<file path="src/rtl/nes_pad_pkg.sv">
// nes_pad_pkg: shared constants for the serial game-pad reader.
// Holds the poll FSM encoding, the button bit positions reported on the
// buttons/pressed vectors, and the NES/SNES shift lengths.
package nes_pad_pkg;

  // Poll sequencer states
  localparam logic [1:0] ST_IDLE   = 2'd0;
  localparam logic [1:0] ST_LATCH  = 2'd1;
  localparam logic [1:0] ST_SHIFT  = 2'd2;
  localparam logic [1:0] ST_UPDATE = 2'd3;

  // Bit positions within one pad's field (8..11 exist on SNES pads only)
  localparam int BTN_AB     = 32'sd0;
  localparam int BTN_BY     = 32'sd1;
  localparam int BTN_SELECT = 32'sd2;
  localparam int BTN_START  = 32'sd3;
  localparam int BTN_UP     = 32'sd4;
  localparam int BTN_DOWN   = 32'sd5;
  localparam int BTN_LEFT   = 32'sd6;
  localparam int BTN_RIGHT  = 32'sd7;
  localparam int BTN_A      = 32'sd8;
  localparam int BTN_X      = 32'sd9;
  localparam int BTN_L      = 32'sd10;
  localparam int BTN_R      = 32'sd11;

  // Shift lengths of the two supported pad families
  localparam int NES_BITS  = 32'sd8;
  localparam int SNES_BITS = 32'sd12;

  // Start+Select held together asks the top level for a soft reset
  function automatic logic soft_reset_req(input logic sel, input logic start);
    return sel & start;
  endfunction

endpackage

</file>
<file path="src/rtl/nes_pad_repeat.sv">
// nes_pad_repeat: auto-repeat (DAS) timing for a single button.
// The counter tracks how many consecutive polls the button has been seen
// held. Once it reaches DAS_DELAY it cycles through DAS_DELAY..
// DAS_DELAY+DAS_RATE-1, so it never wraps to zero while held and cannot
// produce a spurious "new press" pulse. pulse is valid while update is high.
module nes_pad_repeat #(
  parameter int DAS_DELAY = 16,
  parameter int DAS_RATE  = 6
) (
  input  logic clk,
  input  logic reset_n,
  input  logic update,
  input  logic held,
  output logic pulse
);

  localparam int RW = $clog2(DAS_DELAY + DAS_RATE);
  localparam logic [RW-1:0] DELAY_V = RW'(DAS_DELAY);
  localparam logic [RW-1:0] WRAP_V  = RW'(DAS_DELAY + DAS_RATE - 1);

  logic [RW-1:0] cnt_r;

  // Pulse on a fresh press and each time the repeat window restarts
  assign pulse = held & ((cnt_r == {RW{1'b0}}) | (cnt_r == DELAY_V));

  // Advance the held-poll count at each poll update; release clears it
  always_ff @(posedge clk or negedge reset_n) begin
    if (!reset_n) begin
      cnt_r <= {RW{1'b0}};
    end else if (update) begin
      if (!held) begin
        cnt_r <= {RW{1'b0}};
      end else if (cnt_r == WRAP_V) begin
        cnt_r <= DELAY_V;
      end else begin
        cnt_r <= cnt_r + RW'(1'b1);
      end
    end
  end

endmodule

</file>
<file path="src/rtl/nes_pad_reader.sv">
// nes_pad_reader: polls PLAYERS serial NES/SNES pads on a shared latch/clock
// pair every POLL_CYCLES clocks and publishes held buttons, one-cycle press
// pulses and a Start+Select soft-reset request.
// Optional feature: define NES_PAD_AUTOREPEAT_EN to add per-button DAS
// auto-repeat pulses; otherwise pressed is a pure rising edge.
module nes_pad_reader
  import nes_pad_pkg::*;
#(
  parameter int PLAYERS     = 2,
  parameter int BITS        = 8,
  parameter int HALF        = 300,
  parameter int POLL_CYCLES = 833333,
  parameter int DAS_DELAY   = 16,
  parameter int DAS_RATE    = 6
) (
  input  logic                    clk,
  input  logic                    reset_n,
  input  logic [PLAYERS-1:0]      pad_data,
  output logic                    pad_latch,
  output logic                    pad_clk,
  output logic [PLAYERS*BITS-1:0] buttons,
  output logic [PLAYERS*BITS-1:0] pressed,
  output logic                    sample_valid,
  output logic                    soft_reset
);

  localparam int NB = PLAYERS * BITS;
  localparam int PW = $clog2(POLL_CYCLES);
  localparam int CW = $clog2(2 * HALF);
  localparam logic [PW-1:0] POLL_LAST  = PW'(POLL_CYCLES - 1);
  localparam logic [CW-1:0] HALF_LAST  = CW'(HALF - 1);
  localparam logic [CW-1:0] LATCH_LAST = CW'(2 * HALF - 1);
  localparam logic [4:0]    BIT_LAST   = 5'(BITS - 1);

  // Reject configurations the poll timing cannot honour
  if (BITS < 8 || BITS > 16 || HALF < 1 || DAS_DELAY < 1 || DAS_RATE < 1 ||
      POLL_CYCLES <= 2 * HALF * (BITS + 1) + 2) begin : g_bad_params
    $error("nes_pad_reader: illegal parameter combination");
  end

  logic [PW-1:0]                poll_cnt_r;
  logic [1:0]                   state_r;
  logic [CW-1:0]                phase_r;
  logic [4:0]                   bit_r;
  logic                         pad_latch_r;
  logic                         pad_clk_r;
  logic [PLAYERS-1:0][BITS-1:0] shift_r;
  logic [NB-1:0]                shift_flat_s;
  logic [NB-1:0]                new_press_s;
  logic [NB-1:0]                buttons_r;
  logic [NB-1:0]                pressed_r;
  logic                         sample_valid_r;
  logic                         soft_reset_r;
  logic                         poll_tick_s;
  logic                         sample_s;

  assign poll_tick_s  = (poll_cnt_r == {PW{1'b0}});
  assign sample_s     = (state_r == ST_SHIFT) & ~pad_clk_r & (phase_r == HALF_LAST);
  assign shift_flat_s = shift_r;

  // Free-running poll period counter; zero marks a poll opportunity
  always_ff @(posedge clk or negedge reset_n) begin
    if (!reset_n) begin
      poll_cnt_r <= {PW{1'b0}};
    end else if (poll_cnt_r == POLL_LAST) begin
      poll_cnt_r <= {PW{1'b0}};
    end else begin
      poll_cnt_r <= poll_cnt_r + PW'(1'b1);
    end
  end

  // Sequence latch pulse, shift clock phases and the update step of a poll
  always_ff @(posedge clk or negedge reset_n) begin
    if (!reset_n) begin
      state_r     <= ST_IDLE;
      phase_r     <= {CW{1'b0}};
      bit_r       <= 5'd0;
      pad_latch_r <= 1'b0;
      pad_clk_r   <= 1'b1;
    end else begin
      case (state_r)
        ST_IDLE: begin
          if (poll_tick_s) begin
            state_r     <= ST_LATCH;
            pad_latch_r <= 1'b1;
            phase_r     <= {CW{1'b0}};
          end
        end
        ST_LATCH: begin
          if (phase_r == LATCH_LAST) begin
            state_r     <= ST_SHIFT;
            pad_latch_r <= 1'b0;
            pad_clk_r   <= 1'b0;
            phase_r     <= {CW{1'b0}};
            bit_r       <= 5'd0;
          end else begin
            phase_r <= phase_r + CW'(1'b1);
          end
        end
        ST_SHIFT: begin
          if (phase_r == HALF_LAST) begin
            phase_r <= {CW{1'b0}};
            if (!pad_clk_r) begin
              // End of a low phase; the high phase after the last bit is skipped
              pad_clk_r <= 1'b1;
              if (bit_r == BIT_LAST) begin
                state_r <= ST_UPDATE;
              end
            end else begin
              pad_clk_r <= 1'b0;
              bit_r     <= bit_r + 5'd1;
            end
          end else begin
            phase_r <= phase_r + CW'(1'b1);
          end
        end
        ST_UPDATE: begin
          state_r <= ST_IDLE;
        end
        default: begin
          state_r     <= ST_IDLE;
          pad_latch_r <= 1'b0;
          pad_clk_r   <= 1'b1;
        end
      endcase
    end
  end

  // Capture each pad's inverted data bit; bit 0 ends up in position 0
  always_ff @(posedge clk or negedge reset_n) begin
    if (!reset_n) begin
      shift_r <= {NB{1'b0}};
    end else if (sample_s) begin
      for (int p = 0; p < PLAYERS; p++) begin
        shift_r[p] <= {~pad_data[p], shift_r[p][BITS-1:1]};
      end
    end
  end

`ifdef NES_PAD_AUTOREPEAT_EN
  logic update_s;
  assign update_s = (state_r == ST_UPDATE);

  for (genvar i = 0; i < NB; i++) begin : g_repeat
    nes_pad_repeat #(
      .DAS_DELAY (DAS_DELAY),
      .DAS_RATE  (DAS_RATE)
    ) u_repeat (
      .clk     (clk),
      .reset_n (reset_n),
      .update  (update_s),
      .held    (shift_flat_s[i]),
      .pulse   (new_press_s[i])
    );
  end
`else
  assign new_press_s = shift_flat_s & ~buttons_r;
`endif

  // Publish a completed poll; pulses last exactly one cycle
  always_ff @(posedge clk or negedge reset_n) begin
    if (!reset_n) begin
      buttons_r      <= {NB{1'b0}};
      pressed_r      <= {NB{1'b0}};
      sample_valid_r <= 1'b0;
      soft_reset_r   <= 1'b0;
    end else if (state_r == ST_UPDATE) begin
      buttons_r      <= shift_flat_s;
      pressed_r      <= new_press_s;
      sample_valid_r <= 1'b1;
      soft_reset_r   <= soft_reset_req(shift_r[0][BTN_SELECT], shift_r[0][BTN_START]);
    end else begin
      pressed_r      <= {NB{1'b0}};
      sample_valid_r <= 1'b0;
    end
  end

  assign pad_latch    = pad_latch_r;
  assign pad_clk      = pad_clk_r;
  assign buttons      = buttons_r;
  assign pressed      = pressed_r;
  assign sample_valid = sample_valid_r;
  assign soft_reset   = soft_reset_r;

endmodule

</file>
<file path="config.mk">
export PLATFORM = asap7
export DESIGN_NAME = nes_pad_reader
export DESIGN_NICKNAME = d
export VERILOG_FILES = /design/src/rtl/nes_pad_pkg.sv /design/src/rtl/nes_pad_repeat.sv /design/src/rtl/nes_pad_reader.sv
export SDC_FILE = /design/constraint.sdc
export NUM_CORES = 1
export LEC_CHECK = 0
export BUFFER_PORTS_ARGS = -buffer_cell BUFx2_ASAP7_75t_R
export CELL_PAD_IN_SITES_DETAIL_PLACEMENT = 1
export CELL_PAD_IN_SITES_GLOBAL_PLACEMENT = 2
export CORE_MARGIN = 1
export CORE_UTILIZATION = 46
export CORNER = BC
export CTS_BUF_LIST = BUFx4_ASAP7_75t_R BUFx8_ASAP7_75t_R
export DETAILED_ROUTE_END_ITERATION = 7
export PLACE_DENSITY = 0.9
export SLEW_MARGIN = 20
export SYNTH_ARGS = -nofsm -noshare
export SYNTH_HDL_FRONTEND = slang
export SYNTH_HIERARCHICAL = 1
export SYNTH_MINIMUM_KEEP_SIZE = 0
export SYNTH_SLANG_ARGS = --single-unit
</file>
<file path="constraint.sdc">
# times in ps, capacitances in fF
create_clock -name clk -period 635 [get_ports clk]
set_input_delay 0 -clock clk [delete_from_list [all_inputs] [get_ports clk]]
set_output_delay 0 -clock clk [all_outputs]
set_load 1 [all_outputs]
</file>
==> reports/summary.txt, run 1 <==
hold path startpoint: pad_data[0]
Cells after DPL: 602
WL M2: 437 microns
maximum root-to-sink buffer count: 2
residual DRC count: 0
layout cell share with drive strength beyond 1: 24.6%
number of buffers added on ports: 39
Register Area: 33.7 sq um
slowest CP cell: OR4x1
final WL: 1.13 mm
worst hold stages: 6
Reg-to-Reg End: shift_flat_s[15]
Cells after Synth: 406
Critical Path Start Type: flip-flop
setup violation total in the final timing report: 0
drt pass-1 iters: 3
io pins: 40
Yosys reg bits: 89
drt via density: 6.43
GRT overflow: 0
Clock transition at path regs: 20 ps
Cell Count, Final, Fillers Out: 629
Reg power frac: 48.7%
pwr dens: 3440 nW/um^2
max_slew headroom: 39.3%
Leak: 33.8 nW
Syn Area/Cell: 0.151 sq um
Via Count: 4,042
Arrival @ worst endpoint: 335 ps
Register-to-Register Setup Slack: 336 ps
vias in the first global route: 3,912
CP max stage delay: 93 ps
worst-path fanout max: 30
Ant. Diodes: 0
status: complete, no violations
fin crit period: 299 ps
Sink Count: 89
RSZ-0062 raised after global routing: false
Worst-Margin Slew: 194 ps
core box area: 130 sq um
GRT Overall Usage: 8.01%
Final ANT Viol Nets: 0
TritonCTS clock tree: done
DIE AREA: 183 sq um
Nets: 545
most frequent cells in the layout: DFFASRHQNx1, TIEHIx1, INVx1
Final HPWL DP: 794 microns
Critical Path Most Common Cell: OR4x1
FP Rows: 42
Pint: 0.163 mW
Hold EP: shift_flat_s[7]
worst reg2reg path startpoint: phase_r[0]
gpl congestion: 0.526
Crit. End Element: flip-flop
clock share of power: 46.7%
worst vdd ir: 0.00123 V
Synth Cell Area: 61.1 sq um
final total power: 0.246 mW
largest net degree at the start of global routing: 69
Hold Vio Cnt, Final: 0
M4 WL post-DR: 80 microns
CTS Buf Count: 9
worst hold path type: in2reg
Slew Viols, Final: 0
sequential area share after synthesis: 55.2%
first-pass GRT wire length: 1.86 mm
combinational cell fraction of total power: 4.6%
fmax: 3.34 GHz
wire length per cell: 1.80 microns
Worst R2R Path Depth: 6
Worst Skew: 4.02 ps
DRT iter0 DRCs: 140
Die Y: 13.5 microns
routed wl M3: 585 microns
fillcell total: 961
final setup TNS: 0 ps
Max Cap Viol: 0
Initial Utilization: 46.9%
H-tree depth: 3
clock root cell: BUFx4
die span in x: 13.5 microns
Cell variety after synth: 30
crit-path cells: OR2x4 -> OR4x1 -> OR4x1 -> AND2x2 -> AOI21x1 -> BUFx2
period utilization: 47.1%
area growth from synthesis to layout: 16.8%
Crit Path Class: reg2reg
Worst-Skew Late Latency: 50 ps
Switching Fraction: 33.7%
Net Sw Power: 0.0828 mW
Ys Warns: 32
worst endpoint required time: 671 ps
area of the multi-input gates: 22.9 sq um
kinds of logic after synthesis:
kind of cell	Yosys count	share of synthesized area [%]
AO/OA/AOI/OAI	72	12.9
XOR/XNOR	9	2.36
buffers and inverters	88	7.27
flip-flops	89	55.2
other	1	0.0715
AND/OR/NAND/NOR	147	22.2
per-layer routing:
layer / up-vias / track usage (%) / part of all wire (%)
M7: - / 0 / 0
M6: 0 / 0 / 0
M5: 0 / 2.72 / 2.5
M4: 29 / 2.12 / 7.1
M3: 178 / 16.5 / 52
M2: 2320 / 17.9 / 39
M1: 1515 / - / -
what timing repair did:
action                                 in CTS  in global routing
hold buffers                               12                  0
resized for setup                           0                  0
endpoints found under the hold margin      23                  0
setup buffers                               0                  0
how the worst max path moves through the flow:
stage             startpoint  slack, ps               end
5_1_grt           phase_r[0]        328   shift_flat_s[7]
3_3_place_gp      phase_r[0]        361  shift_flat_s[15]
4_1_cts           phase_r[0]        341  shift_flat_s[15]
2_1_floorplan  poll_cnt_r[1]        404    poll_cnt_r[14]
6_report          phase_r[0]        336  shift_flat_s[15]
3_5_place_dp      phase_r[0]        357  shift_flat_s[15]
state kept, by name (all words and copies together) (netlist names), 2 cells and up:
register / flops
pressed: 16
state_r: 2
bit_r: 5
poll_cnt_r: 20
shift_flat_s: 16
buttons: 16
phase_r: 10
power groups by stage:
stage	combinational, mW	clock [mW]	sequential (mW)
global route	0.0123	0.123	0.120
finish	0.0113	0.115	0.120
detailed placement	0.00974	0	0.124
floorplan	0.00484	0	0.124
CTS	0.0111	0.117	0.120
global placement	0.00968	0	0.124
cell type report:
type | instances | share of cell area [%]
Tie cell | 89 | 5.45
Clock buffer | 10 | 1.43
Timing Repair Buffer | 53 | 5.45
Tap cell | 84 | 3.43
Sequential cell | 89 | 47.3
Clock inverter | 5 | 0.531
Multi-Input combinational cell | 228 | 32.1
Inverter | 71 | 4.35
cell usage after synthesis (all sizes together):
| library cell | instances | share of area, % |
|---|---|---|
| XOR2 | 9 | 2.4 |
| NOR3 | 1 | 0.26 |
| TIEHI | 1 | 0.072 |
| AND4 | 9 | 1.5 |
| OR3 | 17 | 2.5 |
| OR4 | 16 | 2.7 |
| NAND3 | 1 | 0.26 |
| AND2 | 8 | 1.1 |
| AOI21 | 6 | 1.1 |
| AO22 | 1 | 0.21 |
| BUF | 17 | 2.2 |
| AO31 | 1 | 0.38 |
| AND5 | 1 | 0.19 |
| AO21 | 9 | 1.3 |
| NOR2 | 7 | 1.0 |
| INV | 71 | 5.1 |
| OR5 | 4 | 0.76 |
| OA21 | 33 | 5.5 |
| AOI221 | 1 | 0.33 |
| DFFASRHQN | 89 | 55 |
| NAND2 | 39 | 5.6 |
| OR2 | 6 | 0.91 |
| OA211 | 5 | 0.95 |
| AND3 | 38 | 5.4 |
| OAI21 | 16 | 3.1 |
worst max-delay path, delay by kind of cell (launching register included):
kind | cells | cell delay (ps)
and+or+nand+nor | 4 | 198
DFF | 1 | 53
buffers and inverters | 1 | 14
AOI/OAI and AO/OA | 1 | 9
per-stage QoR:
| stage | worst slack, ps | instance area, sq um | utilization [%] | hold WS (ps) |
|---|---|---|---|---|
| floorplan | 404 | 65.0 | - | -25.8 |
| global placement | 361 | 69.1 | 53.0 | 9.72 |
| detailed placement | 357 | 69.1 | 53.0 | 9.51 |
| CTS | 341 | 71.4 | 54.7 | 0.208 |
| global route | 328 | 71.4 | 54.7 | 0.767 |
| finish | 336 | 71.4 | 54.7 | 2.32 |
(Power assumes the default switching activity.)
==> run 2, diff against run 1 <==
--- a/config.mk
+++ b/config.mk
@@ -5,15 +5,16 @@
 export SDC_FILE = /design/constraint.sdc
 export NUM_CORES = 1
 export LEC_CHECK = 0
+export ABC_AREA = 1
 export BUFFER_PORTS_ARGS = -buffer_cell BUFx2_ASAP7_75t_R
 export CELL_PAD_IN_SITES_DETAIL_PLACEMENT = 1
 export CELL_PAD_IN_SITES_GLOBAL_PLACEMENT = 2
 export CORE_MARGIN = 1
-export CORE_UTILIZATION = 46
+export CORE_UTILIZATION = 38
 export CORNER = BC
 export CTS_BUF_LIST = BUFx4_ASAP7_75t_R BUFx8_ASAP7_75t_R
 export DETAILED_ROUTE_END_ITERATION = 7
-export PLACE_DENSITY = 0.9
+export PLACE_DENSITY = 0.8
 export SLEW_MARGIN = 20
 export SYNTH_ARGS = -nofsm -noshare
 export SYNTH_HDL_FRONTEND = slang
==> constraint.sdc (replaced) <==
# times in ps, capacitances in fF
create_clock -name clk -period 254 [get_ports clk]
set_input_delay 0 -clock clk [delete_from_list [all_inputs] [get_ports clk]]
set_output_delay 0 -clock clk [all_outputs]
set_load 1 [all_outputs]
==> run 2 against run 1 <==
Effect of this change: sequential cell count unchanged; first-iteration DRC count down 16%; combinational power rose to 2.6 times the previous value; hold slack better by 2.6 ps.
==> reports/summary.txt, run 2 <==
die span in x: 15.5 microns (was 13.5 microns)
Commonest cells post-synth: DFFASRHQNx1, INVx1, NOR2x1 (was DFFASRHQNx1, INVx1, NAND2x1)
most frequent cells in the layout: DFFASRHQNx1, TIEHIx1, INVx1 (unchanged)
Cells after DPL: 697 (was 602)
pwr dens: 7810 nW/um^2 (was 3440 nW/um^2)
wire length per cell: 1.69 microns (was 1.80 microns)
Leak: 37.4 nW (was 33.8 nW)
first-pass GRT wire length: 2.05 mm (was 1.86 mm)
period utilization: 90.8% (was 47.1%)
Crit Path Class: reg2reg (unchanged)
Syn Area/Cell: 0.144 sq um (was 0.151 sq um)
Sink Count: 89 (unchanged)
TritonCTS clock tree: done (unchanged)
drt pass-1 iters: 2 (was 3)
Initial Utilization: 38.8% (was 46.9%)
final setup TNS: 0 ps (unchanged)
area growth from synthesis to layout: 16.2% (was 16.8%)
post-CTS setup buffer count: 0 (unchanged)
share of the synthesized area in the top cell type: 49.0% (was 55.2%)
Final HPWL DP: 919 microns (was 794 microns)
io pins: 40 (unchanged)
Via Count: 4,300 (was 4,042)
Top reg by flops: poll_cnt_r (unchanged)
Cell Count, Final, Fillers Out: 722 (was 629)
Arrival @ worst endpoint: 276 ps (was 335 ps)
Die Y: 15.5 microns (was 13.5 microns)
final total power: 0.624 mW (was 0.246 mW)
layout cell share with drive strength beyond 1: 20.2% (was 24.6%)
worst endpoint required time: 299 ps (was 671 ps)
Ys Warns: 32 (unchanged)
DRT iter0 DRCs: 117 (was 140)
worst hold slack: 4.88 ps (was 2.32 ps)
status: complete, no violations (unchanged)
max_slew headroom: 72.0% (was 39.3%)
maximum root-to-sink buffer count: 2 (unchanged)
Largest delay share family, worst path: simple AND/OR/NAND/NOR gates (unchanged)
post-route design area: 80.0 sq um (was 71.4 sq um)
Hold Vio Cnt, Final: 0 (unchanged)
Nets: 624 (was 545)
most common cell in the netlist: DFFASRHQNx1 (unchanged)
post-CTS sizing: 0 (unchanged)
sequential area share after synthesis: 49.0% (was 55.2%)
fin crit period: 231 ps (was 299 ps)
gpl congestion: 0.525 (was 0.526)
Cells after Synth: 479 (was 406)
Final ANT Viol Nets: 0 (unchanged)
Crit. End Element: flip-flop (unchanged)
FFs w/ async S/R, synth: 100% (unchanged)
largest area contributor in the netlist: DFFASRHQNx1 (unchanged)
slowest CP cell: DFFASRHQNx1 (was OR4x1)
Worst-Skew Late Latency: 50 ps (about the same)
Max Cap Viol: 0 (unchanged)
clock root cell: BUFx4 (unchanged)
RSZ-0062 raised after global routing: false (unchanged)
Synth Cell Area: 68.8 sq um (was 61.1 sq um)
Yosys reg bits: 89 (unchanged)
Cell variety after synth: 34 (was 30)
H-tree depth: 3 (unchanged)
vias in the first global route: 4,211 (was 3,912)
number of buffers added on ports: 39 (unchanged)
crit-path cells: NAND2x1 -> NOR2x2 -> INVx3 -> NOR2x2 -> NAND2x2 -> BUFx6f -> NOR2x1 -> BUFx2 -> AO21x1 (was OR2x4 -> OR4x1 -> OR4x1 -> AND2x2 -> AOI21x1 -> BUFx2)
residual DRC count: 0 (unchanged)
crit path buf inv count: 3 (was 1)
post-place instance area: 77.6 sq um (was 69.1 sq um)
DIE AREA: 239 sq um (was 183 sq um)
Worst-Margin Slew: 89.7 ps (was 194 ps)
Clock transition at path regs: 20 ps (about the same)
Ant. Diodes: 0 (unchanged)
setup violation total in the final timing report: 0 (unchanged)
worst-path fanout max: 18 (was 30)
CTS Buf Count: 9 (unchanged)
final WL: 1.22 mm (was 1.13 mm)
max reg flops: 20 (unchanged)
largest cells by area after synthesis: DFFASRHQNx1, NOR2x1, INVx1 (was DFFASRHQNx1, NAND2x1, OA21x2)
fmax: 4.34 GHz (was 3.34 GHz)
FP Rows: 49 (was 42)
worst hold path type: in2reg (unchanged)
GRT Overall Usage: 6.55% (was 8.01%)
Critical Path Most Common Cell: NOR2x2 (was OR4x1)
Util after Layout: 45.1% (was 54.7%)
core box area: 177 sq um (was 130 sq um)
Worst Skew: 4.17 ps (was 4.02 ps)
Slew Viols, Final: 0 (unchanged)
CP max stage delay: 69 ps (was 93 ps)
drt via density: 5.96 (was 6.43)
worst vdd ir: 0.00274 V (was 0.00123 V)
setup ws final: 23.4 ps (was 336 ps)
GRT overflow: 0 (unchanged)
Synth Flop Type: DFFASRHQNx1 (unchanged)
worst slack, placed: 41.7 ps (was 357 ps)
largest net degree at the start of global routing: 36 (was 69)
Critical Path Start Type: flip-flop (unchanged)
run 2: cell count changes after synthesis, moves of 8 or more:
cell and change:
OR3x1 -13, NAND3x1 +8, BUFx2 -8, OA21x2 -29, OAI21x1 +11, INVx1 +11
NOR2x1 +61, AO21x1 +29, OR4x1 -12
run 2: what timing repair did:
item,CTS,global route
hold buffers,10,0
hold endpoints to repair,26,0
setup endpoints to repair,0,0
run 2: where the power goes:
part           total [mW]  internal (mW)  switching [mW]
Clock               0.296          0.101           0.195
Combinational      0.0291        0.00419          0.0249
Sequential          0.299          0.299        0.000467
run 2: final timing paths:
path | to | slack (ps) | depth (start not counted) | from
max in group asynchronous | pad_clk | 196 | 5 | reset_n
max reg2reg | shift_flat_s[7] | 23 | 9 | phase_r[4]
min | shift_flat_s[15] | 5 | 6 | pad_data[1]
min in group asynchronous | poll_cnt_r[1] | 8 | 5 | reset_n
max | shift_flat_s[7] | 23 | 9 | phase_r[4]
min reg2reg | pressed[3] | 43 | 1 | buttons[3]
run 2: cell type report:
class | count | area, sq um
multi-input cells | 284 | 29.3
clock buffers | 9 | 0.919
clock inverters | 6 | 0.729
repair buffers | 57 | 4.39
flip-flops and latches | 89 | 33.7
inverters | 90 | 4.17
fillers | 1180 | 97.2
well taps | 98 | 2.86
tie cells | 89 | 3.89
run 2: worst min-delay path: stages:
cell and delay [ps]:
BUFx2 10, BUFx2 12, BUFx2 12, NOR2x1 7, BUFx2 13, AO21x1 12
run 2: cells by family after synthesis:
logic type	after synthesis	share of synthesized area (%)
flops	89	49.0
compound gates	78	11.6
buf+inv	105	8.39
simple gates	195	28.4
other cells	1	0.0635
xor+xnor	11	2.56
run 2: routing by layer:
metal,wire (microns),GRT usage (%),vias to the layer above
M1,-,-,1687
M2,509,15.0,2457
M3,624,13.5,126
M4,60,1.43,30
M5,26,2.03,0
M6,0,0,0
M7,0,0,-
